The PDK used here is ASAP7 with modified .lib files: the timing, capacitance and power values were changed, while the .lef, .gds and wire RC files are unchanged. All results below are for the modified .lib, and differ from what the original PDK gives.

[src/rtl/pcie_tx_arb_pkg.sv]
// Shared types and helpers for the PCIe TX arbiter: FSM state encoding,
// idle trn values and the round-robin pick function.
package pcie_tx_arb_pkg;

  typedef enum logic {
    ARB_IDLE = 1'b0,
    ARB_BUSY = 1'b1
  } arb_state_t;

  localparam logic [7:0] TRN_IDLE_TREM_N = 8'hff;
  localparam int         RR_MAX_SRC      = 8;

  // First set bit of req at or after ptr, wrapping at n; returns ptr when req is empty.
  function automatic logic [2:0] rr_pick(input logic [7:0] req, input logic [2:0] ptr, input int n);
    logic [2:0] sel;
    logic       found;
    int         c;
    sel   = ptr;
    found = 1'b0;
    for (int k = 0; k < RR_MAX_SRC; k++) begin
      c = int'(ptr) + k;
      if (c >= n) c = c - n;
      if (!found && (k < n) && req[c[2:0]]) begin
        sel   = c[2:0];
        found = 1'b1;
      end
    end
    return sel;
  endfunction

endpackage

[src/rtl/pcie_tx_arb_if.sv]
// Source-side handshake plus the trn_* TX bus toward the endpoint core.
// slave = arbiter view, master = sources/core view.
interface pcie_tx_arb_if #(
  parameter int NUM_SRC = 3
);
  logic [NUM_SRC-1:0]       src_req_v;
  logic [NUM_SRC-1:0]       src_req_grant;
  logic                     src_req_stall;
  logic [NUM_SRC-1:0]       src_req_done;
  logic [NUM_SRC-1:0][63:0] src_trn_td;
  logic [NUM_SRC-1:0][7:0]  src_trn_trem_n;
  logic [NUM_SRC-1:0]       src_trn_tsof_n;
  logic [NUM_SRC-1:0]       src_trn_teof_n;
  logic [NUM_SRC-1:0]       src_trn_tsrc_rdy_n;

  logic [63:0]              trn_td;
  logic [7:0]               trn_trem_n;
  logic                     trn_tsof_n;
  logic                     trn_teof_n;
  logic                     trn_tsrc_rdy_n;
  logic                     trn_tdst_rdy_n;
  logic [5:0]               trn_tbuf_av;

  modport slave (
    input  src_req_v, src_req_done, src_trn_td, src_trn_trem_n,
           src_trn_tsof_n, src_trn_teof_n, src_trn_tsrc_rdy_n,
           trn_tdst_rdy_n, trn_tbuf_av,
    output src_req_grant, src_req_stall,
           trn_td, trn_trem_n, trn_tsof_n, trn_teof_n, trn_tsrc_rdy_n
  );

  modport master (
    output src_req_v, src_req_done, src_trn_td, src_trn_trem_n,
           src_trn_tsof_n, src_trn_teof_n, src_trn_tsrc_rdy_n,
           trn_tdst_rdy_n, trn_tbuf_av,
    input  src_req_grant, src_req_stall,
           trn_td, trn_trem_n, trn_tsof_n, trn_teof_n, trn_tsrc_rdy_n
  );

endinterface

[src/rtl/pcie_rr_pick.sv]
// Combinational round-robin selector: first requester at or after ptr, wrapping.
// Shared with the TX queue logic.
module pcie_rr_pick #(
  parameter int NUM_SRC  = 3,
  parameter int SRC_BITS = 2
) (
  input  logic [NUM_SRC-1:0]  req,
  input  logic [SRC_BITS-1:0] ptr,
  output logic                valid,
  output logic [SRC_BITS-1:0] idx
);
  import pcie_tx_arb_pkg::*;

  logic [RR_MAX_SRC-1:0] req_ext;

  genvar gi;
  generate
    for (gi = 0; gi < RR_MAX_SRC; gi++) begin : g_req_ext
      if (gi < NUM_SRC) begin : g_live
        assign req_ext[gi] = req[gi];
      end else begin : g_pad
        assign req_ext[gi] = 1'b0;
      end
    end
  endgenerate

  assign valid = |req;
  assign idx   = SRC_BITS'(rr_pick(req_ext, 3'(ptr), NUM_SRC));

endmodule

[src/rtl/pcie_tx_arb.sv]
// Round-robin arbiter of NUM_SRC TLP sources onto one PCIe trn_* TX bus, grant held per TLP.
// Optional BUSY watchdog enabled by `define PCIE_TX_ARB_WDOG_EN.
module pcie_tx_arb #(
  parameter int NUM_SRC     = 3,
  parameter int SRC_BITS    = 2,
  parameter int MIN_BUF_AV  = 1,
  parameter int WDOG_CYCLES = 1024
) (
  input  logic           pcie_clk,
  input  logic           rst_n,
  pcie_tx_arb_if.slave   bus,
  output logic           err_wdog
);
  import pcie_tx_arb_pkg::*;

  localparam logic [0:0]          ST_IDLE      = ARB_IDLE;
  localparam logic [0:0]          ST_BUSY      = ARB_BUSY;
  localparam logic [5:0]          MIN_BUF_AV_W = 6'(MIN_BUF_AV);
  localparam logic [SRC_BITS-1:0] LAST_SRC     = SRC_BITS'(NUM_SRC - 1);

  generate
    if (NUM_SRC < 2 || NUM_SRC > RR_MAX_SRC || SRC_BITS != $clog2(NUM_SRC) || WDOG_CYCLES < 2) begin : g_bad_params
      $error("pcie_tx_arb: illegal parameter set");
    end
  endgenerate

  logic [0:0]          state_reg, state_next;
  logic [NUM_SRC-1:0]  grant_reg, grant_next;
  logic [SRC_BITS-1:0] gidx_reg, gidx_next;
  logic [SRC_BITS-1:0] ptr_reg, ptr_next;
  logic [SRC_BITS-1:0] ptr_after;
  logic [SRC_BITS-1:0] pick_idx;
  logic                pick_valid;
  logic                busy;
  logic                done_fire;
  logic                wdog_fire;

  pcie_rr_pick #(
    .NUM_SRC  (NUM_SRC),
    .SRC_BITS (SRC_BITS)
  ) u_pick (
    .req   (bus.src_req_v),
    .ptr   (ptr_reg),
    .valid (pick_valid),
    .idx   (pick_idx)
  );

  assign busy      = (state_reg == ST_BUSY);
  // A done beat only counts when the core actually accepts it.
  assign done_fire = busy && bus.src_req_done[gidx_reg] && !bus.trn_tdst_rdy_n;
  assign ptr_after = (gidx_reg == LAST_SRC) ? '0 : gidx_reg + 1'b1;

`ifdef PCIE_TX_ARB_WDOG_EN
  localparam int                   WDOG_BITS = $clog2(WDOG_CYCLES);
  localparam logic [WDOG_BITS-1:0] WDOG_LAST = WDOG_BITS'(WDOG_CYCLES - 1);

  logic [WDOG_BITS-1:0] wdog_cnt_reg;
  logic                 err_reg;

  // Held at zero while idle, so it starts from zero on every grant.
  always_ff @(posedge pcie_clk) begin
    if (!rst_n) begin
      wdog_cnt_reg <= '0;
      err_reg      <= 1'b0;
    end else begin
      wdog_cnt_reg <= busy ? wdog_cnt_reg + 1'b1 : '0;
      if (wdog_fire) err_reg <= 1'b1;
    end
  end

  assign wdog_fire = busy && !done_fire && (wdog_cnt_reg == WDOG_LAST);
  assign err_wdog  = err_reg;
`else
  assign wdog_fire = 1'b0;
  assign err_wdog  = 1'b0;
`endif

  always_comb begin
    state_next = state_reg;
    grant_next = grant_reg;
    gidx_next  = gidx_reg;
    ptr_next   = ptr_reg;
    case (state_reg)
      ST_IDLE: begin
        if (pick_valid && (bus.trn_tbuf_av >= MIN_BUF_AV_W)) begin
          state_next = ST_BUSY;
          gidx_next  = pick_idx;
          grant_next = NUM_SRC'(1) << pick_idx;
        end
      end
      default: begin
        if (done_fire || wdog_fire) begin
          state_next = ST_IDLE;
          grant_next = '0;
          ptr_next   = ptr_after;
        end
      end
    endcase
  end

  always_ff @(posedge pcie_clk) begin
    if (!rst_n) begin
      state_reg <= ST_IDLE;
      grant_reg <= '0;
      gidx_reg  <= '0;
      ptr_reg   <= '0;
    end else begin
      state_reg <= state_next;
      grant_reg <= grant_next;
      gidx_reg  <= gidx_next;
      ptr_reg   <= ptr_next;
    end
  end

  assign bus.src_req_grant = grant_reg;
  assign bus.src_req_stall = bus.trn_tdst_rdy_n;

  always_comb begin
    bus.trn_td         = '0;
    bus.trn_trem_n     = TRN_IDLE_TREM_N;
    bus.trn_tsof_n     = 1'b1;
    bus.trn_teof_n     = 1'b1;
    bus.trn_tsrc_rdy_n = 1'b1;
    if (busy) begin
      bus.trn_td         = bus.src_trn_td[gidx_reg];
      bus.trn_trem_n     = bus.src_trn_trem_n[gidx_reg];
      bus.trn_tsof_n     = bus.src_trn_tsof_n[gidx_reg];
      bus.trn_teof_n     = bus.src_trn_teof_n[gidx_reg];
      bus.trn_tsrc_rdy_n = bus.src_trn_tsrc_rdy_n[gidx_reg];
    end
  end

endmodule

[src/flat_wrapper.sv]
// flat-port wrapper written by rule: the top's interface ports become plain ports
module pcie_tx_arb_flat import pcie_tx_arb_pkg::*;
#(
  parameter int NUM_SRC     = 3,
  parameter int SRC_BITS    = 2,
  parameter int MIN_BUF_AV  = 1,
  parameter int WDOG_CYCLES = 1024
)
  (pcie_clk, rst_n, err_wdog, bus_src_req_v, bus_src_req_done, bus_src_trn_td, bus_src_trn_trem_n, bus_src_trn_tsof_n, bus_src_trn_teof_n, bus_src_trn_tsrc_rdy_n, bus_trn_tdst_rdy_n, bus_trn_tbuf_av, bus_src_req_grant, bus_src_req_stall, bus_trn_td, bus_trn_trem_n, bus_trn_tsof_n, bus_trn_teof_n, bus_trn_tsrc_rdy_n);
  pcie_tx_arb_if #(.NUM_SRC(NUM_SRC)) bus_i ();
  input  logic pcie_clk;
  input  logic rst_n;
  output logic err_wdog;
  input wire logic [$bits(bus_i.src_req_v)-1:0] bus_src_req_v;
  input wire logic [$bits(bus_i.src_req_done)-1:0] bus_src_req_done;
  input wire logic [$bits(bus_i.src_trn_td)-1:0] bus_src_trn_td;
  input wire logic [$bits(bus_i.src_trn_trem_n)-1:0] bus_src_trn_trem_n;
  input wire logic [$bits(bus_i.src_trn_tsof_n)-1:0] bus_src_trn_tsof_n;
  input wire logic [$bits(bus_i.src_trn_teof_n)-1:0] bus_src_trn_teof_n;
  input wire logic [$bits(bus_i.src_trn_tsrc_rdy_n)-1:0] bus_src_trn_tsrc_rdy_n;
  input wire logic [$bits(bus_i.trn_tdst_rdy_n)-1:0] bus_trn_tdst_rdy_n;
  input wire logic [$bits(bus_i.trn_tbuf_av)-1:0] bus_trn_tbuf_av;
  output wire logic [$bits(bus_i.src_req_grant)-1:0] bus_src_req_grant;
  output wire logic [$bits(bus_i.src_req_stall)-1:0] bus_src_req_stall;
  output wire logic [$bits(bus_i.trn_td)-1:0] bus_trn_td;
  output wire logic [$bits(bus_i.trn_trem_n)-1:0] bus_trn_trem_n;
  output wire logic [$bits(bus_i.trn_tsof_n)-1:0] bus_trn_tsof_n;
  output wire logic [$bits(bus_i.trn_teof_n)-1:0] bus_trn_teof_n;
  output wire logic [$bits(bus_i.trn_tsrc_rdy_n)-1:0] bus_trn_tsrc_rdy_n;
  assign bus_i.src_req_v = bus_src_req_v;
  assign bus_i.src_req_done = bus_src_req_done;
  assign bus_i.src_trn_td = bus_src_trn_td;
  assign bus_i.src_trn_trem_n = bus_src_trn_trem_n;
  assign bus_i.src_trn_tsof_n = bus_src_trn_tsof_n;
  assign bus_i.src_trn_teof_n = bus_src_trn_teof_n;
  assign bus_i.src_trn_tsrc_rdy_n = bus_src_trn_tsrc_rdy_n;
  assign bus_i.trn_tdst_rdy_n = bus_trn_tdst_rdy_n;
  assign bus_i.trn_tbuf_av = bus_trn_tbuf_av;
  assign bus_src_req_grant = bus_i.src_req_grant;
  assign bus_src_req_stall = bus_i.src_req_stall;
  assign bus_trn_td = bus_i.trn_td;
  assign bus_trn_trem_n = bus_i.trn_trem_n;
  assign bus_trn_tsof_n = bus_i.trn_tsof_n;
  assign bus_trn_teof_n = bus_i.trn_teof_n;
  assign bus_trn_tsrc_rdy_n = bus_i.trn_tsrc_rdy_n;
  pcie_tx_arb #(.NUM_SRC(NUM_SRC), .SRC_BITS(SRC_BITS), .MIN_BUF_AV(MIN_BUF_AV), .WDOG_CYCLES(WDOG_CYCLES)) u_core (.pcie_clk(pcie_clk), .rst_n(rst_n), .bus(bus_i), .err_wdog(err_wdog));
endmodule
[config.mk]
export PLATFORM = asap7
export DESIGN_NAME = pcie_tx_arb_flat
export DESIGN_NICKNAME = d
export VERILOG_FILES = /design/src/rtl/pcie_tx_arb_pkg.sv /design/src/rtl/pcie_tx_arb_if.sv /design/src/rtl/pcie_rr_pick.sv /design/src/rtl/pcie_tx_arb.sv /design/src/flat_wrapper.sv
export SDC_FILE = /design/constraint.sdc
export NUM_CORES = 1
export LEC_CHECK = 0
export ABC_CLOCK_PERIOD_IN_PS = 300
export BC_NLDM_LIB_FILES = /design/modified/asap7sc7p5t_AO_RVT_FF_nldm_211120.lib /design/modified/asap7sc7p5t_INVBUF_RVT_FF_nldm_220122.lib /design/modified/asap7sc7p5t_OA_RVT_FF_nldm_211120.lib /design/modified/asap7sc7p5t_SIMPLE_RVT_FF_nldm_211120.lib /design/modified/asap7sc7p5t_SEQ_RVT_FF_nldm_220123.lib
export BUFFER_PORTS_ARGS = -buffer_cell BUFx2_ASAP7_75t_R
export CAP_MARGIN = 30
export CORE_UTILIZATION = 30
export CORNER = BC
export CTS_CLUSTER_SIZE = 10
export DETAILED_ROUTE_END_ITERATION = 16
export PLACE_DENSITY_LB_ADDON = 0.12
export SETUP_SLACK_MARGIN = 15.0
export SLEW_MARGIN = 25
export SYNTH_ARGS = -nofsm -noshare
export SYNTH_HDL_FRONTEND = slang
export SYNTH_HIERARCHICAL = 1
export SYNTH_MINIMUM_KEEP_SIZE = 0
export SYNTH_SLANG_ARGS = --single-unit
export TNS_END_PERCENT = 30
[constraint.sdc]
# times in ps, capacitances in fF
create_clock -name pcie_clk -period 300 [get_ports pcie_clk]
set_input_delay 15 -clock pcie_clk [delete_from_list [all_inputs] [get_ports pcie_clk]]
set_output_delay 15 -clock pcie_clk [all_outputs]
set_load 0.5 [all_outputs]
[asap7_excerpts/config.mk]
# Excerpt of asap7/config.mk
# A value set with ?= is a default, which the design's own settings replace.
export DONT_USE_CELLS          = *x1p*_ASAP7* *xp*_ASAP7*
export DONT_USE_CELLS          += SDF* ICG*
export PLACE_DENSITY ?= 0.60
export MIN_ROUTING_LAYER       ?= M2
export MIN_CLK_ROUTING_LAYER   ?= M4
export MAX_ROUTING_LAYER       ?= M7
[asap7_excerpts/tech.lef]
# Excerpt of asap7/lef/asap7_tech_1x_201209.lef
LAYER M1
  TYPE ROUTING ;
  DIRECTION VERTICAL ;
  PITCH 0.036 ;
  WIDTH 0.018 ;
END M1
LAYER M2
  TYPE ROUTING ;
  DIRECTION HORIZONTAL ;
  WIDTH 0.018 ;
  PITCH 0.045 0.036 ;
END M2
LAYER M3
  TYPE ROUTING ;
  DIRECTION VERTICAL ;
  PITCH 0.036 ;
  WIDTH 0.018 ;
END M3
LAYER M4
  TYPE ROUTING ;
  DIRECTION HORIZONTAL ;
  PITCH 0.048 ;
  WIDTH 0.024 ;
END M4
LAYER M5
  TYPE ROUTING ;
  DIRECTION VERTICAL ;
  PITCH 0.048 ;
  WIDTH 0.024 ;
END M5
LAYER M6
  TYPE ROUTING ;
  DIRECTION HORIZONTAL ;
  PITCH 0.064 ;
  WIDTH 0.032 ;
END M6
LAYER M7
  TYPE ROUTING ;
  DIRECTION VERTICAL ;
  PITCH 0.064 ;
  WIDTH 0.032 ;
  TYPE ROUTING ;
  DIRECTION VERTICAL ;
END M7
# Excerpt of asap7/lef/asap7sc7p5t_28_R_1x_220121a.lef
SITE asap7sc7p5t
  CLASS CORE ;
  SIZE 0.054 BY 0.270 ;
END asap7sc7p5t
[asap7_excerpts/setRC.tcl]
# Excerpt of asap7/setRC.tcl
# kohm/um and fF/um, for estimates until the routed wires are extracted.
set_layer_rc -layer M2 -resistance 4.62311E-02 -capacitance 1.84542E-01
set_layer_rc -layer M3 -resistance 3.63251E-02 -capacitance 1.53955E-01
set_layer_rc -layer M4 -resistance 2.03083E-02 -capacitance 1.89434E-01
set_layer_rc -layer M5 -resistance 1.93005E-02 -capacitance 1.71593E-01
set_layer_rc -layer M6 -resistance 1.18619E-02 -capacitance 1.76146E-01
set_layer_rc -layer M7 -resistance 1.25311E-02 -capacitance 1.47030E-01
set_wire_rc -signal -resistance 3.23151E-02 -capacitance 1.73323E-01
set_wire_rc -clock -resistance 5.13971E-02 -capacitance 1.44549E-01
[asap7_excerpts/modified/cells.lib]
/* modified .lib (not the original values) */
/* An excerpt, not the whole library; the values are the modified ones that the flow read. It holds,
   for a selection of cell families, the type with the most instances after synthesis (run 1). Some
   cells of the worst setup path after layout (run 1) are included. Some of that path's arcs have
   their delay table, with only the index points near the path's slews and loads. Of an arc's
   conditions, only those that set its delay on the path are kept. The other tables are samples, cut
   to their first index points. Units and nominal conditions, the same in each file, are given once.
   Other cells, attributes and tables are omitted. */
/* /design/modified/asap7sc7p5t_AO_RVT_FF_nldm_211120.lib (modified) */
library (asap7sc7p5t_AO_RVT_FF_nldm_211120) {
  delay_model : table_lookup;
  capacitive_load_unit (1,ff);
  leakage_power_unit : "1pW";
  time_unit : "1ps";
  voltage_unit : "1V";
  nom_voltage : 0.77;
  lu_table_template (delay_template_7x7_x1) {
    variable_1 : input_net_transition;
    variable_2 : total_output_net_capacitance;
  }
  power_lut_template (power_template_7x7_x1) {
    variable_1 : input_transition_time;
    variable_2 : total_output_net_capacitance;
  }
  cell (AO21x1_ASAP7_75t_R) {
    area : 0.08748;
    leakage_power () {
      value : 72.1733;
    }
    pin (Y) {
      direction : output;
      function : "(A1 * A2) + (B)";
      timing () {
        related_pin : "B";
        timing_sense : positive_unate;
        timing_type : combinational;
        when : "(!A1 * A2)";
        cell_fall (delay_template_7x7_x1) {
          index_1 ("5, 10, 20");
          index_2 ("0.72, 1.44");
          values ( \
            "23.8276, 27.2986", \
            "25.6001, 29.0738", \
            "28.921, 32.4292" \
          );
        }
      }
      internal_power () {
        related_pin : "B";
        when : "(!A1 * !A2)";
        rise_power (power_template_7x7_x1) {
          index_1 ("5, 10");
          index_2 ("0.72, 1.44, 2.88");
          values ( \
            "0.179371, 0.187809, 0.195127", \
            "0.170758, 0.177702, 0.185276" \
          );
        }
      }
    }
    pin (A1) {
      direction : input;
      capacitance : 0.713009;
      rise_capacitance : 0.713009;
      fall_capacitance : 0.703337;
    }
    pin (A2) {
      direction : input;
      capacitance : 0.729299;
      rise_capacitance : 0.729299;
      fall_capacitance : 0.729101;
    }
    pin (B) {
      direction : input;
      capacitance : 0.729632;
      rise_capacitance : 0.720841;
      fall_capacitance : 0.729632;
    }
  }
  cell (AO22x1_ASAP7_75t_R) {
    area : 0.13122;
    pin (Y) {
      direction : output;
      function : "(A1 * A2) + (B1 * B2)";
      timing () {
        related_pin : "B1";
        timing_sense : positive_unate;
        timing_type : combinational;
        when : "(!A1 * A2 * B2)";
        cell_fall (delay_template_7x7_x1) {
          index_1 ("10, 20, 40");
          index_2 ("0.72, 1.44");
          values ( \
            "30.6922, 34.4508", \
            "35.7162, 39.438", \
            "43.9877, 47.8323" \
          );
        }
      }
    }
    pin (A1) {
      direction : input;
      capacitance : 0.477389;
      rise_capacitance : 0.477389;
      fall_capacitance : 0.47712;
    }
    pin (A2) {
      direction : input;
      capacitance : 0.518757;
      rise_capacitance : 0.512388;
      fall_capacitance : 0.518757;
    }
    pin (B1) {
      direction : input;
      capacitance : 0.505409;
      rise_capacitance : 0.505409;
      fall_capacitance : 0.499438;
    }
    pin (B2) {
      direction : input;
      capacitance : 0.536048;
      rise_capacitance : 0.536048;
      fall_capacitance : 0.535385;
    }
  }
}
/* /design/modified/asap7sc7p5t_INVBUF_RVT_FF_nldm_220122.lib (modified) */
library (asap7sc7p5t_INVBUF_RVT_FF_nldm_211120) {
  lu_table_template (delay_template_7x7_x1) {
    variable_1 : input_net_transition;
    variable_2 : total_output_net_capacitance;
  }
  power_lut_template (power_template_7x7_x1) {
    variable_1 : input_transition_time;
    variable_2 : total_output_net_capacitance;
  }
  cell (BUFx12f_ASAP7_75t_R) {
    area : 0.26244;
    pin (Y) {
      direction : output;
      function : "A";
      timing () {
        related_pin : "A";
        timing_sense : positive_unate;
        timing_type : combinational;
        cell_fall (delay_template_7x7_x1) {
          index_1 ("20, 40");
          index_2 ("5.76, 11.52, 23.04");
          values ( \
            "22.4301, 24.7731, 28.7021", \
            "28.2283, 30.6915, 34.7505" \
          );
        }
      }
    }
    pin (A) {
      direction : input;
      capacitance : 2.93998;
      rise_capacitance : 2.93998;
      fall_capacitance : 2.93451;
    }
  }
  cell (BUFx2_ASAP7_75t_R) {
    area : 0.0729;
    leakage_power () {
      value : 142.645;
    }
    pin (Y) {
      direction : output;
      function : "A";
      internal_power () {
        related_pin : "A";
        rise_power (power_template_7x7_x1) {
          index_1 ("5, 10");
          index_2 ("1.44, 2.88, 5.76");
          values ( \
            "0.265862, 0.277995, 0.290872", \
            "0.257904, 0.268469, 0.280728" \
          );
        }
      }
    }
    pin (A) {
      direction : input;
      capacitance : 0.652057;
      rise_capacitance : 0.652057;
      fall_capacitance : 0.651678;
    }
  }
  cell (INVx1_ASAP7_75t_R) {
    area : 0.04374;
    leakage_power () {
      value : 54.4691;
    }
    pin (Y) {
      direction : output;
      function : "!A";
      timing () {
        related_pin : "A";
        timing_sense : negative_unate;
        timing_type : combinational;
        cell_rise (delay_template_7x7_x1) {
          index_1 ("5, 10, 20");
          index_2 ("0.72, 1.44, 2.88");
          values ( \
            "5.92027, 8.17137, 12.5794", \
            "7.60503, 10.0883, 14.4764", \
            "9.98929, 13.2878, 18.4854" \
          );
        }
      }
    }
    pin (A) {
      direction : input;
      capacitance : 0.799948;
      rise_capacitance : 0.799903;
      fall_capacitance : 0.799948;
    }
  }
}
/* /design/modified/asap7sc7p5t_OA_RVT_FF_nldm_211120.lib (modified) */
library (asap7sc7p5t_OA_RVT_FF_nldm_211120) {
  lu_table_template (delay_template_7x7_x1) {
    variable_1 : input_net_transition;
    variable_2 : total_output_net_capacitance;
  }
  cell (OAI21x1_ASAP7_75t_R) {
    area : 0.11664;
    leakage_power () {
      value : 93.4061;
    }
    pin (Y) {
      direction : output;
      function : "(!A1 * !A2) + (!B)";
      timing () {
        related_pin : "A1";
        timing_sense : negative_unate;
        timing_type : combinational;
        cell_rise (delay_template_7x7_x1) {
          index_1 ("5, 10, 20");
          index_2 ("0.72, 1.44, 2.88");
          values ( \
            "8.23403, 10.3032, 14.3068", \
            "9.85988, 11.8966, 15.9124", \
            "12.5733, 15.0925, 19.3941" \
          );
        }
      }
    }
    pin (A1) {
      direction : input;
      capacitance : 1.40031;
      rise_capacitance : 1.40031;
      fall_capacitance : 1.38416;
    }
    pin (A2) {
      direction : input;
      capacitance : 1.21918;
      rise_capacitance : 1.2177;
      fall_capacitance : 1.21918;
    }
    pin (B) {
      direction : input;
      capacitance : 1.55815;
      rise_capacitance : 1.55745;
      fall_capacitance : 1.55815;
    }
  }
}
/* /design/modified/asap7sc7p5t_SIMPLE_RVT_FF_nldm_211120.lib (modified) */
library (asap7sc7p5t_SIMPLE_RVT_FF_nldm_250407) {
  lu_table_template (delay_template_7x7) {
    variable_1 : input_net_transition;
    variable_2 : total_output_net_capacitance;
  }
  power_lut_template (power_template_7x7) {
    variable_1 : input_transition_time;
    variable_2 : total_output_net_capacitance;
  }
  cell (AND2x2_ASAP7_75t_R) {
    area : 0.08748;
    cell_leakage_power : 165.415;
    leakage_power () {
      value : 165.415;
    }
    pin (Y) {
      direction : output;
      function : "(A * B)";
      internal_power () {
        related_pin : "B";
        rise_power (power_template_7x7) {
          index_1 ("5, 10, 20");
          index_2 ("1.44, 2.88, 5.76");
          values ( \
            "0.664095, 0.686272, 0.707617", \
            "0.654053, 0.673438, 0.696943", \
            "0.641416, 0.653406, 0.678583" \
          );
        }
      }
    }
    pin (A) {
      direction : input;
      capacitance : 0.752151;
      rise_capacitance : 0.752151;
      fall_capacitance : 0.737134;
    }
    pin (B) {
      direction : input;
      capacitance : 0.767425;
      rise_capacitance : 0.766265;
      fall_capacitance : 0.767425;
    }
  }
  cell (AND2x4_ASAP7_75t_R) {
    area : 0.1458;
    pin (Y) {
      direction : output;
      function : "(A * B)";
      timing () {
        related_pin : "B";
        timing_sense : positive_unate;
        timing_type : combinational;
        cell_fall (delay_template_7x7) {
          index_1 ("20, 40");
          index_2 ("2.88, 5.76");
          values ( \
            "22.3679, 25.0947", \
            "28.1012, 30.9768" \
          );
        }
      }
    }
    pin (A) {
      direction : input;
      capacitance : 1.50063;
      rise_capacitance : 1.50063;
      fall_capacitance : 1.47055;
    }
    pin (B) {
      direction : input;
      capacitance : 1.44611;
      rise_capacitance : 1.44354;
      fall_capacitance : 1.44611;
    }
  }
  cell (NAND2x1_ASAP7_75t_R) {
    area : 0.08748;
    cell_leakage_power : 74.4833;
    leakage_power () {
      value : 74.4833;
    }
    pin (Y) {
      direction : output;
      function : "(!A) + (!B)";
      timing () {
        related_pin : "A";
        timing_sense : negative_unate;
        timing_type : combinational;
        cell_rise (delay_template_7x7) {
          index_1 ("5, 10");
          index_2 ("0.72, 1.44");
          values ( \
            "8.84063, 11.1232", \
            "10.7091, 13.0053" \
          );
        }
      }
    }
    pin (A) {
      direction : input;
      capacitance : 1.02503;
      rise_capacitance : 1.02503;
      fall_capacitance : 0.993044;
    }
    pin (B) {
      direction : input;
      capacitance : 1.02652;
      rise_capacitance : 1.02499;
      fall_capacitance : 1.02652;
    }
  }
  cell (NOR2x1_ASAP7_75t_R) {
    area : 0.08748;
    cell_leakage_power : 38.992;
    leakage_power () {
      value : 38.992;
    }
    pin (Y) {
      direction : output;
      function : "(!A * !B)";
      timing () {
        related_pin : "A";
        timing_sense : negative_unate;
        timing_type : combinational;
        cell_rise (delay_template_7x7) {
          index_1 ("5, 10");
          index_2 ("0.72, 1.44, 2.88");
          values ( \
            "5.76612, 7.3715, 10.5114", \
            "6.80184, 8.45846, 11.6141" \
          );
        }
      }
    }
    pin (A) {
      direction : input;
      capacitance : 1.28554;
      rise_capacitance : 1.24225;
      fall_capacitance : 1.28554;
    }
    pin (B) {
      direction : input;
      capacitance : 1.30294;
      rise_capacitance : 1.30294;
      fall_capacitance : 1.30063;
    }
  }
  cell (OR4x1_ASAP7_75t_R) {
    area : 0.10206;
    cell_leakage_power : 86.0455;
    leakage_power () {
      value : 86.0455;
    }
    pin (Y) {
      direction : output;
      function : "(A) + (B) + (C) + (D)";
      timing () {
        related_pin : "A";
        timing_sense : positive_unate;
        timing_type : combinational;
        cell_rise (delay_template_7x7) {
          index_1 ("5, 10");
          index_2 ("0.72, 1.44, 2.88");
          values ( \
            "11.6802, 14.0918, 18.6146", \
            "13.349, 15.7636, 20.2997" \
          );
        }
      }
    }
    pin (A) {
      direction : input;
      capacitance : 0.827732;
      rise_capacitance : 0.827732;
      fall_capacitance : 0.825779;
    }
    pin (B) {
      direction : input;
      capacitance : 0.773193;
      rise_capacitance : 0.758701;
      fall_capacitance : 0.773193;
    }
    pin (C) {
      direction : input;
      capacitance : 0.771541;
      rise_capacitance : 0.755579;
      fall_capacitance : 0.771541;
    }
    pin (D) {
      direction : input;
      capacitance : 0.794358;
      rise_capacitance : 0.777004;
      fall_capacitance : 0.794358;
    }
  }
  cell (TIELOx1_ASAP7_75t_R) {
    area : 0.04374;
    cell_leakage_power : 1.22086;
    leakage_power () {
      value : 1.22086;
    }
    pin (L) {
      direction : output;
      function : "0";
    }
  }
}
/* /design/modified/asap7sc7p5t_SEQ_RVT_FF_nldm_220123.lib (modified) */
library (asap7sc7p5t_SEQ_RVT_FF_nldm_220123) {
  lu_table_template (delay_template_7x7) {
    variable_1 : input_net_transition;
    variable_2 : total_output_net_capacitance;
  }
  cell (DFFHQNx1_ASAP7_75t_R) {
    area : 0.2916;
    leakage_power () {
      value : 164.261;
    }
    pin (QN) {
      direction : output;
      function : "IQN";
    }
    pin (CLK) {
      direction : input;
      capacitance : 0.668173;
      rise_capacitance : 0.662335;
      fall_capacitance : 0.668173;
    }
    pin (D) {
      direction : input;
      capacitance : 0.795328;
      rise_capacitance : 0.795328;
      fall_capacitance : 0.792648;
    }
    ff (IQN,IQNN) {
      clocked_on : "CLK";
      next_state : "!D";
    }
  }
  cell (DFFHQNx2_ASAP7_75t_R) {
    area : 0.30618;
    pin (QN) {
      direction : output;
      function : "IQN";
      timing () {
        related_pin : "CLK";
        timing_sense : non_unate;
        timing_type : rising_edge;
        cell_fall (delay_template_7x7) {
          index_1 ("5, 10, 20");
          index_2 ("1.44, 2.88, 5.76");
          values ( \
            "45.8945, 50.5936, 58.0939", \
            "47.6719, 52.3679, 59.8704", \
            "50.8162, 55.5114, 63.0131" \
          );
        }
      }
    }
    pin (CLK) {
      direction : input;
      capacitance : 0.668108;
      rise_capacitance : 0.662291;
      fall_capacitance : 0.668108;
    }
    pin (D) {
      direction : input;
      capacitance : 0.795588;
      rise_capacitance : 0.795588;
      fall_capacitance : 0.792873;
    }
    ff (IQN,IQNN) {
      clocked_on : "CLK";
      next_state : "!D";
    }
  }
}
(results with the modified .lib)
# Cells and area after synthesis (run 1), for the excerpt's cell types
# synth_cell_usage
cell,count,area_um2
AND2x2,141,12.335
AO21x1,76,6.648
AO22x1,64,8.398
BUFx2,36,2.624
INVx1,12,0.525
DFFHQNx1,8,2.333
NOR2x1,7,0.612
OR4x1,4,0.408
NAND2x1,4,0.350
OAI21x1,3,0.350
TIELOx1,1,0.044
other types (16),45,5.234
all cells,401,39.862

# Slew, load and delay along the final worst setup path (run 1)
# Extracted parasitics: loads include the wires, and delays are computed at the effective capacitance, not at the whole load.
# layout_launch
path_type,reg-to-output
launch_clk_at_ps,48.4
# layout_arcs
cell,arc,edges,wire_delay_in_ps,input_transition_ps,fanout,output_load_fF,cell_delay_ps,t_out_ps
DFFHQNx2,CLK to QN,rise to fall,0.0,15.5,4,4.90,59.1,107.5
BUFx6f,A to Y,fall to fall,0.4,31.8,6,16.49,33.3,141.2
BUFx12f,A to Y,fall to fall,0.9,25.8,8,11.52,24.5,166.5
AND2x4,B to Y,fall to fall,5.2,21.5,1,0.88,20.9,192.7
AO21x1,B to Y,fall to fall,0.1,6.1,1,1.02,25.6,218.4
AO22x1,B1 to Y,fall to fall,0.1,14.2,1,0.87,33.6,252.1
AND2x2,B to Y,fall to fall,0.1,18.2,1,0.88,21.3,273.4
BUFx3,A to Y,fall to fall,0.1,11.3,1,0.67,17.7,291.2
# layout_capture
arrival_ps,291.3
required_ps,285.0
slack_ps,-6.3

(results with the modified .lib)
==> results.md, run 1 <==
* M2 usage at 21.5%
* Critical path fanouts, max at 8
* CP required at 285 ps
* Final Max Slew Viols at 0
* Final Cycle Share at 102%
* Worst-path clk slew at 16 ps
* HP Start: rst_n
* M3 usage at 20.2%
* Full die area at 183 µm²
* Nets at 947
* Detailed Route WL at 1750 µm
* Design Power at 0.642 mW
* Clk pwr share at 8.0%
* Synth warn at 34
* Worst Slack Setup Final at -6.26 ps
* GPL Wtd Cong at 0.587
* Setup violators final at 43
* Die W at 13.5 µm
* Final Hold Fails at 0
* Remaining Overflow, GRT at 0
* Clk sink count at 8
* Outcome: complete, but fails checks
* Startpoint types: register
* Vias in the first global route at 5217
* Critical Path AT at 291 ps
* Worst-Margin Slew at 134 ps
* CTS Buf Count at 3
* Total Routing Usage GR at 11.0%
* Layout filler cell count at 779
* CTS tree: built
* Count of cell types in the netlist at 27
* Mean Syn Cell Area at 0.0994 µm²
* Crit end category: primary output
* Mapped Nets at 641
* Mapped Cells at 401
* Drt drc at 0
* Global-route wire length before repair at 2570 µm
* # diodes at 0
* DPL Wire Length at 1320 µm
* Worst r2r path cells at 7
* I/O pins at 320
* Initial core utilization at 30.7%
* Power Internal at 0.442 mW
* Largest net degree at the start of global routing at 79
* Routing usage on M4 at 6.14%
* Slew headroom at 58.2%
* CTS Root Buffer Type: BUFx4
* Origin of the critical flop-to-flop path: u_core/gidx_reg[0]
* Violated checks: negative setup slack
* Register area share after synthesis at 5.85%
* Psw at 0.200 mW
* Final ANT Viol Nets at 0
* Largest register FFs at 3
* H-tree levels at 1
* Fin crit period at 306 ps
* Hold Path Class: input pin to register
* MaxCap Viol Count at 0
* Worst-Skew Late Latency at 48 ps
* Comb power frac at 81.7%
* Sw Ratio at 31.2%
* Vias post-DR at 5102
* Leak pwr at 73.2 nW
* Die height at 13.5 µm
* Share of layout cells above drive strength 1 at 71.7%
* FF+latch count, synth at 8
* Hold EP: u_core/ptr_reg[1]
* RSZ-0062 raised after global routing: true
* Maximum vdd drop at 2.80 mV
* WHS Path Cells at 3
* Iteration-0 DRC Markers at 48
* Pwr Density at 9390 mW/mm²
* DRT Pass-1 Iters at 3
* R2R Path End: u_core/bus.src_req_grant[2]
* Most frequent cells in the layout: BUFx2 (295), AND2x2 (128), AO21x1 (76), AO22x1 (63), BUFx3 (29)
* Most common cell after layout, fill and taps aside: BUFx2
* Syn-to-layout area delta at 71.6%
* Core area at 130 µm²
* Busiest layer in global routing: M2
* Flop pwr share at 10.3%
* # rows at 42
* Port Buffers at 318
* R2r setup slk at 40 ps
* Post-Syn Area at 39.9 µm²
* Final core utilization at 52.7%
* Vias per inst at 6.46
* WL per Instance at 2.21 µm
* Fmax at 3270 MHz
* Setup Skew at 1.50 ps
* Max Buffers Root-to-Sink at 2
* Reg area at 2.36 µm²
* Footprint of the multi-input gates at 33.9 µm²
* Crit path kind: register to primary output
Yosys cell counts, drive strengths merged:
cell type,count,area [µm²]
INV,14,0.642
NOR2,7,0.612
BUF,47,3.76
NAND3,1,0.160
OR4,4,0.408
NAND2,4,0.350
AOI21,1,0.117
AO22,64,8.40
OAI21,3,0.350
OR3,5,0.481
AO21,76,6.65
TIELO,1,0.0437
AO221,12,1.76
DFFHQN,8,2.33
AND3,3,0.262
AND4,1,0.102
OA211,2,0.233
AOI211,1,0.175
AND2,141,12.3
AO32,2,0.233
OAI22,1,0.146
OA21,3,0.306
repair_timing:
action / CTS / global route
setup endpoints to repair: 75 / 75
cloned: 10 / 1
endpoints found under the hold margin: 2 / 0
gates resized for setup: 78 / 10
pin swaps: 13 / 17
hold buffers: 1 / 0
setup buffers: 7 / 0
worst max-delay path, stage by stage, from the launching register on:
cell and delay, ps:
DFFHQNx2 59, BUFx6f 33, BUFx12f 25, AND2x4 21, AO21x1 26, AO22x1 34
AND2x2 21, BUFx3 18
cell families (layout without fill, tap and decap cells):
| group | Yosys count | in the layout | synth area share (%) |
|---|---|---|---|
| and+or+nand+nor | 166 | 166 | 36.9 |
| AOI/OAI and AO/OA | 165 | 165 | 46.1 |
| buffers and inverters | 61 | 366 | 11.0 |
| DFF | 8 | 8 | 5.85 |
| other | 1 | 1 | 0.110 |
how the worst max path moves through the flow:
stage,from,endpoint,slack [ps]
after floorplan,u_core/gidx_reg[0],u_core/bus.src_req_grant[0],68
after global placement,u_core/gidx_reg[0],bus_trn_td[62],31
after detailed placement,u_core/gidx_reg[0],bus_trn_td[62],31
after CTS,u_core/gidx_reg[0],bus_trn_td[62],-3
after global routing,u_core/gidx_reg[0],bus_trn_td[32],-14
final,u_core/gidx_reg[0],bus_trn_td[32],-6
power groups by stage:
stage / Combinational, mW / Clock (mW) / Sequential (mW)
after CTS: 0.524 / 0.0513 / 0.0659
after global routing: 0.544 / 0.0530 / 0.0661
after detailed placement: 0.460 / 0 / 0.0680
after floorplan: 0.320 / 0 / 0.0654
after global placement: 0.458 / 0 / 0.0680
final: 0.525 / 0.0514 / 0.0659
metal layers:
metal  up-vias  wire length [µm]
M7           -                 0
M6           0                 0
M5           0               177
M4         154               252
M3         468               719
M2        2451               595
M1        2029                 -
through the flow:
| stage | setup slack, ps | TNS (ps) | hold WS (ps) | cells | instance area [µm²] |
|---|---|---|---|---|---|
| final | -6.26 | -87.6 | 6.60 | 790 | 68.4 |
| after global routing | -14.2 | -548 | 6.82 | 790 | 68.4 |
| after global placement | 30.8 | 0 | 41.7 | 768 | 63.2 |
| after floorplan | 68.0 | 0 | 15.0 | 401 | 39.9 |
| after detailed placement | 31.3 | 0 | 42.3 | 768 | 63.2 |
| after CTS | -2.51 | -24.5 | 6.51 | 790 | 68.3 |
final cells by class:
cell class                      instances  area share (%)
Tie cell                                1          0.0640
Sequential cell                         8            3.45
Timing Repair Buffer                  348            41.9
Tap cell                               84            3.58
Inverter                               14           0.981
Clock buffer                            4           0.554
Multi-Input combinational cell        331            49.5
(Power assumes the default switching activity.)
==> inputs of run 2 (changes only) <==
==> constraint.sdc (replaced) <==
# times in ps, capacitances in fF
create_clock -name pcie_clk -period 300 [get_ports pcie_clk]
set_input_delay 60 -clock pcie_clk [delete_from_list [all_inputs] [get_ports pcie_clk]]
set_output_delay 60 -clock pcie_clk [all_outputs]
set_load 0.5 [all_outputs]
(results with the modified .lib)
==> run 2 against run 1 <==
Net effect: the run still ends with negative setup slack unresolved; utilization fell by 1.5 points; clock power fell by 3%; hold slack improved by 29 ps; die area did not move; maximum frequency fell by 13%; critical endpoint unchanged; largest cell class unchanged; largest power group unchanged.
==> results.md, run 2 (same netlist as run 1, synthesis figures left out) <==
* Outcome: complete, but fails checks
* Violated checks: negative setup slack
* Drt drc at 0
* Dpl cells at 773
* Critical Path AT at 293 ps
* Maximum vdd drop at 3.13 mV
* CTS tree: built
* # rows at 42
* Final Cycle Share at 118%
* Hold Path Class: input pin to register
* Worst-Skew Late Latency at 48 ps
* Crit path kind: register to primary output
* Crit end category: primary output
* Worst Slack Setup Final at -53.3 ps
* Vias post-DR at 5098
* Nets at 941
* Iteration-0 DRC Markers at 83
* Slew headroom at 46.8%
* Pwr Density at 9310 mW/mm²
* MaxCap Viol Count at 0
* Leak pwr at 67.8 nW
* Setup Skew at 1.51 ps
* Critical path fanouts, max at 68
* M2 Wirelength at 551 µm
* Largest register FFs at 3
* Startpoint types: register
* M3 WL post-DR at 671 µm
* Max Buffers Root-to-Sink at 2
* CP endpoint: bus_trn_td[32]
* Global-route wire length before repair at 2430 µm
* Final core utilization at 51.1%
* Fin cells at 784
* Full die area at 183 µm²
* Total Routing Usage GR at 10.2%
* WL per Instance at 2.12 µm
* Initial core utilization at 30.7%
* Most frequent cells in the layout: BUFx2 (312), AND2x2 (136), AO21x1 (76), AO22x1 (48), AO22x2 (16)
* DRT Pass-1 Iters at 4
* # diodes at 0
* R2R Path End: u_core/bus.src_req_grant[2]
* Origin of the critical flop-to-flop path: u_core/gidx_reg[0]
* Max incr delay on CP at 71 ps
* Worst-Margin Slew at 170 ps
* Worst r2r path cells at 9
* Detailed Route WL at 1660 µm
* Die height at 13.5 µm
* Clk sink count at 8
* Vias per inst at 6.50
* RSZ-0062 raised after global routing: true
* M4 WL at 259 µm
* I/O pins at 320
* Worst-path clk slew at 15 ps
* Largest net degree at the start of global routing at 69
* H-tree levels at 1
* Core area at 130 µm²
* Fin crit period at 353 ps
* Most common cell after layout, fill and taps aside: BUFx2
* Die W at 13.5 µm
* Slowest cell on crit path: AO22x2
* DPL Wire Length at 1340 µm
* Hold-fix buffers, CTS at 0
* Remaining Overflow, GRT at 0
* Vias in the first global route at 5101
* Share of layout cells above drive strength 1 at 73.6%
* R2r setup slk at -7 ps
* Final ANT Viol Nets at 0
* Setup violators final at 78
* Critical Path, Cell by Cell: BUFx6f -> AO22x2 -> AND2x2 -> BUFx2
* Final Hold Fails at 0
* GPL Wtd Cong at 0.580
* Port Buffers at 318
* CTS Root Buffer Type: BUFx4
* Worst setup path start: u_core/gidx_reg[1]
* Pre-CTS setup slack at 3.08 ps
* Final Max Slew Viols at 0
* CTS Buf Count at 3
* Fmax at 2830 MHz
* Syn-to-layout area delta at 66.6%
* CP required at 240 ps
## run 2: changes by cell type in the layout (fill, tap and decap cells not counted), moves of 4 or more
cell	before	now
AO22x2	1	16
AND2x4	13	5
AO22x1	63	48
BUFx6f	15	11
BUFx2	295	312
AND2x2	128	136
BUFx12f	9	4
BUFx3	29	13
## run 2: repair_timing
action | CTS | global route
cloned | 0 | 4
setup buffers | 3 | 0
pin swaps | 13 | 5
gates resized for setup | 12 | 37
endpoints found under the setup margin | 78 | 81
## run 2: power breakdown
part           switching [mW]  total, mW  internal (mW)
Clock                  0.0172     0.0501         0.0330
Combinational           0.172      0.503          0.331
Sequential            0.00377     0.0655         0.0618
## run 2: layer usage
metal | global-route usage, % | share of wire (%) | vias up
M1 | - | - | 2017
M2 | 20.2 | 33 | 2453
M3 | 17.8 | 40 | 462
M4 | 6.36 | 16 | 166
M5 | 6.58 | 11 | 0
M6 | 0 | 0 | 0
M7 | 0 | 0 | -
## run 2: metrics by stage
stage / total power, mW / TNS [ps] / cell area [µm²] / hold slack [ps]
detailed placement: 0.535 / 0 / 63.8 / 53.1
global route: 0.640 / -3798 / 66.4 / 34.7
CTS: 0.595 / -2822 / 65.0 / 35.0
finish: 0.618 / -3352 / 66.4 / 35.5
global placement: 0.533 / 0 / 63.8 / 52.4
floorplan: 0.385 / 0 / 39.9 / 51.1
## run 2: final cells by class
| type | count | area, µm² |
|---|---|---|
| multi-input cells | 331 | 33.6 |
| repair buffers | 342 | 26.9 |
| inverters | 14 | 0.656 |
| fillers | 759 | 63.4 |
| well taps | 84 | 2.45 |
| tie cells | 1 | 0.0437 |
| clock buffers | 4 | 0.379 |
| flip-flops and latches | 8 | 2.36 |
## run 2: worst max-delay path, delay by kind of cell (launching register included)
kind            cells  cell delay (ps)
compound gates      1               71
flops               1               55
buf+inv             2               49
simple gates        1               21
## run 2: worst min-delay path by stage
| stage | slack (ps) | end | from | depth (start not counted) |
|---|---|---|---|---|
| final | 35 | u_core/ptr_reg[0] | rst_n | 2 |
| after global routing | 35 | u_core/ptr_reg[0] | rst_n | 2 |
| after CTS | 35 | u_core/ptr_reg[0] | rst_n | 2 |
| after detailed placement | 53 | u_core/bus.src_req_grant[1] | u_core/bus.src_req_grant[1] | 2 |
| after global placement | 52 | u_core/bus.src_req_grant[2] | u_core/bus.src_req_grant[2] | 2 |
| after floorplan | 51 | u_core/bus.src_req_grant[0] | u_core/bus.src_req_grant[0] | 2 |
==> inputs of run 3 (changes only) <==
- ABC_AREA: default -> 1
(results with the modified .lib)
==> run 3 against run 2 <==
Net effect: the flow still finishes with violations (negative setup slack); design area increased by 17%; total power up 22%; sequential cell count unchanged; sequential power is 13% higher; routed wire length grew 17%; global-route usage up 0.058 points; largest power group unchanged.
==> results.md, run 3 <==
* Power Internal at 0.438 mW
* RSZ-0062 raised after global routing: true
* Critical Path AT at 261 ps
* Fin cells at 885
* Setup violators final at 75
* Startpoint types: register
* Dpl cells at 852
* I/O pins at 320
* Worst Slack Setup Final at -20.7 ps
* Setup Skew at 1.21 ps
* Total Routing Usage GR at 10.3%
* Worst-Skew Late Latency at 48 ps
* Design Power at 0.757 mW
* Slowest cell on crit path: DFFHQNx2
* Slew headroom at 76.0%
* Violated checks: negative setup slack
* Flop pwr share at 9.8%
* Worst-Margin Slew at 76.8 ps
* WL per Instance at 2.20 µm
* Iteration-0 DRC Markers at 92
* CTS Buf Count at 3
* Nets at 1034
* Final core utilization at 49.3%
* Count of cell types in the netlist at 28
* Most area-hungry cell type in the Yosys netlist: NOR2x1
* Final ANT Viol Nets at 0
* Most common cell in the netlist: NOR2x1
* Global-route wire length before repair at 2810 µm
* DRT Pass-1 Iters at 4
* Post-route cell area at 77.4 µm²
* Footprint of the multi-input gates at 37.7 µm²
* Pwr Density at 9780 mW/mm²
* Final Cycle Share at 107%
* Core area at 157 µm²
* GPL Wtd Cong at 0.580
* Final Hold Fails at 0
* Die W at 14.7 µm
* Psw at 0.318 mW
* Crit end category: primary output
* MaxCap Viol Count at 0
* Clk pwr share at 6.8%
* Fmax at 3120 MHz
* Most frequent cells in the layout: BUFx2 (275), NOR2x1 (134), INVx1 (81), BUFx3 (55), NAND2x1 (53)
* Sw Ratio at 42.1%
* Hold-fix buffers, CTS at 0
* Most common cell after layout, fill and taps aside: BUFx2
* Post-Syn Area at 48.2 µm²
* Fin crit period at 321 ps
* Critical Path, Cell by Cell: NAND2x2 -> BUFx4 -> NOR2x1 -> AOI221x1 -> NOR2x1 -> BUFx2
* Crit path kind: register to primary output
* Vias per inst at 6.18
* Max Buffers Root-to-Sink at 2
* Most frequent CP cell: NOR2x1
* Mean Syn Cell Area at 0.104 µm²
* Outcome: complete, but fails checks
* Worst-path clk slew at 15 ps
* DPL Wire Length at 1510 µm
* Maximum vdd drop at 2.63 mV
* Reg area at 2.39 µm²
* # rows at 46
* Port Buffers at 318
* Drt drc at 0
* Vias in the first global route at 5481
* CTS tree: built
* Die height at 14.7 µm
* FF+latch count, synth at 8
* Yosys top cell area share at 24.5%
* Register area share after synthesis at 4.84%
* Syn-to-layout area delta at 60.7%
* Mapped Nets at 705
* Share of layout cells above drive strength 1 at 54.2%
* Hold Path Class: input pin to register
* Commonest register cell after synthesis: DFFHQNx1
* Largest net degree at the start of global routing at 33
* Synth warn at 34
* Final Max Slew Viols at 0
* Top post-synthesis cells by area: NOR2x1 (25%), AOI221x1 (18%), NAND2x1 (9.6%)
* Largest register FFs at 3
* Clk sink count at 8
* Initial core utilization at 30.7%
* Full die area at 215 µm²
* CTS Root Buffer Type: BUFx4
* Vias post-DR at 5466
* Detailed Route WL at 1950 µm
* CP required at 240 ps
* Post-synth ARST share at 0%
* # diodes at 0
* Layout filler cell count at 876
* Max incr delay on CP at 65 ps
* Comb power frac at 83.4%
* Commonest cells post-synth: NOR2x1 (135), INVx1 (82), NAND2x1 (53)
* Remaining Overflow, GRT at 0
* Mapped Cells at 465
* H-tree levels at 1
* Cell Area, Placed at 71.4 µm²
* Worst hold slack at 40.1 ps
* Critical path fanouts, max at 8
* Leak pwr at 62.1 nW
## run 3: cell count changes after synthesis, moves of 43 or more
cell	change
AO22x1	-53
AO21x1	-63
AOI221x1	+43
NAND2x1	+49
INVx1	+70
NOR2x1	+128
AND2x2	-139
## run 3: final cells by class
cell class | count | share of cell area, %
Timing Repair Buffer | 360 | 39.0
Tie cell | 1 | 0.0565
Sequential cell | 8 | 3.09
Multi-Input combinational cell | 334 | 48.7
Inverter | 86 | 5.22
Tap cell | 92 | 3.47
Clock buffer | 4 | 0.490
## run 3: power by group through the flow
stage               Sequential, mW  Combinational, mW  Clock [mW]
finish                      0.0738              0.631      0.0517
global route                0.0743              0.656      0.0539
CTS                         0.0739              0.597      0.0518
detailed placement          0.0757              0.533           0
global placement            0.0757              0.530           0
floorplan                   0.0690              0.395           0
## run 3: stage by stage
step                TNS [ps]  worst slack (ps)
detailed placement         0              8.94
global placement           0              13.8
CTS                     -935             -16.3
finish                 -1177             -20.7
global route           -1754             -29.3
floorplan                  0              39.2
## run 3: path summary, 6_finish.rpt
check	startpoint	to	slack, ps	cells past startpoint
min	rst_n	u_core/bus.src_req_grant[2]	40	3
min reg2reg	u_core/bus.src_req_grant[0]	u_core/bus.src_req_grant[0]	56	3
max	u_core/gidx_reg[1]	bus_trn_td[8]	-21	6
max reg2reg	u_core/ptr_reg[1]	u_core/bus.src_req_grant[2]	30	13
## run 3: what timing repair did
action / 4_1_cts / 5_1_grt
pin swaps: 14 / 5
gates cloned: 14 / 4
resized for setup: 75 / 28
setup endpoints to repair: 75 / 75
setup buffers: 6 / 5
## run 3: layer usage
metal / part of all wire, % / up-vias / track usage [%] / wire length, µm
M1: - / 2165 / - / -
M2: 35 / 2663 / 21.9 / 682
M3: 42 / 449 / 18.8 / 821
M4: 12 / 189 / 3.80 / 235
M5: 11 / 0 / 6.13 / 211
M6: 0 / 0 / 0 / 0
M7: 0 / - / 0 / 0
## run 3: critical path: cells and delay by family (launching register included)
family | cells | cell delay (ps)
AND/OR/NAND/NOR | 3 | 51
buffers and inverters | 2 | 69
AO/OA/AOI/OAI | 1 | 22
flip-flops | 1 | 65
## run 3: logic make-up (layout without fill, tap and decap cells)
| logic type | count (synthesis) | in the layout | share of synthesized area [%] |
|---|---|---|---|
| compound gates | 100 | 100 | 31.5 |
| buf+inv | 126 | 450 | 18.4 |
| flops | 8 | 8 | 4.84 |
| other cells | 1 | 1 | 0.0908 |
| simple gates | 230 | 234 | 45.2 |
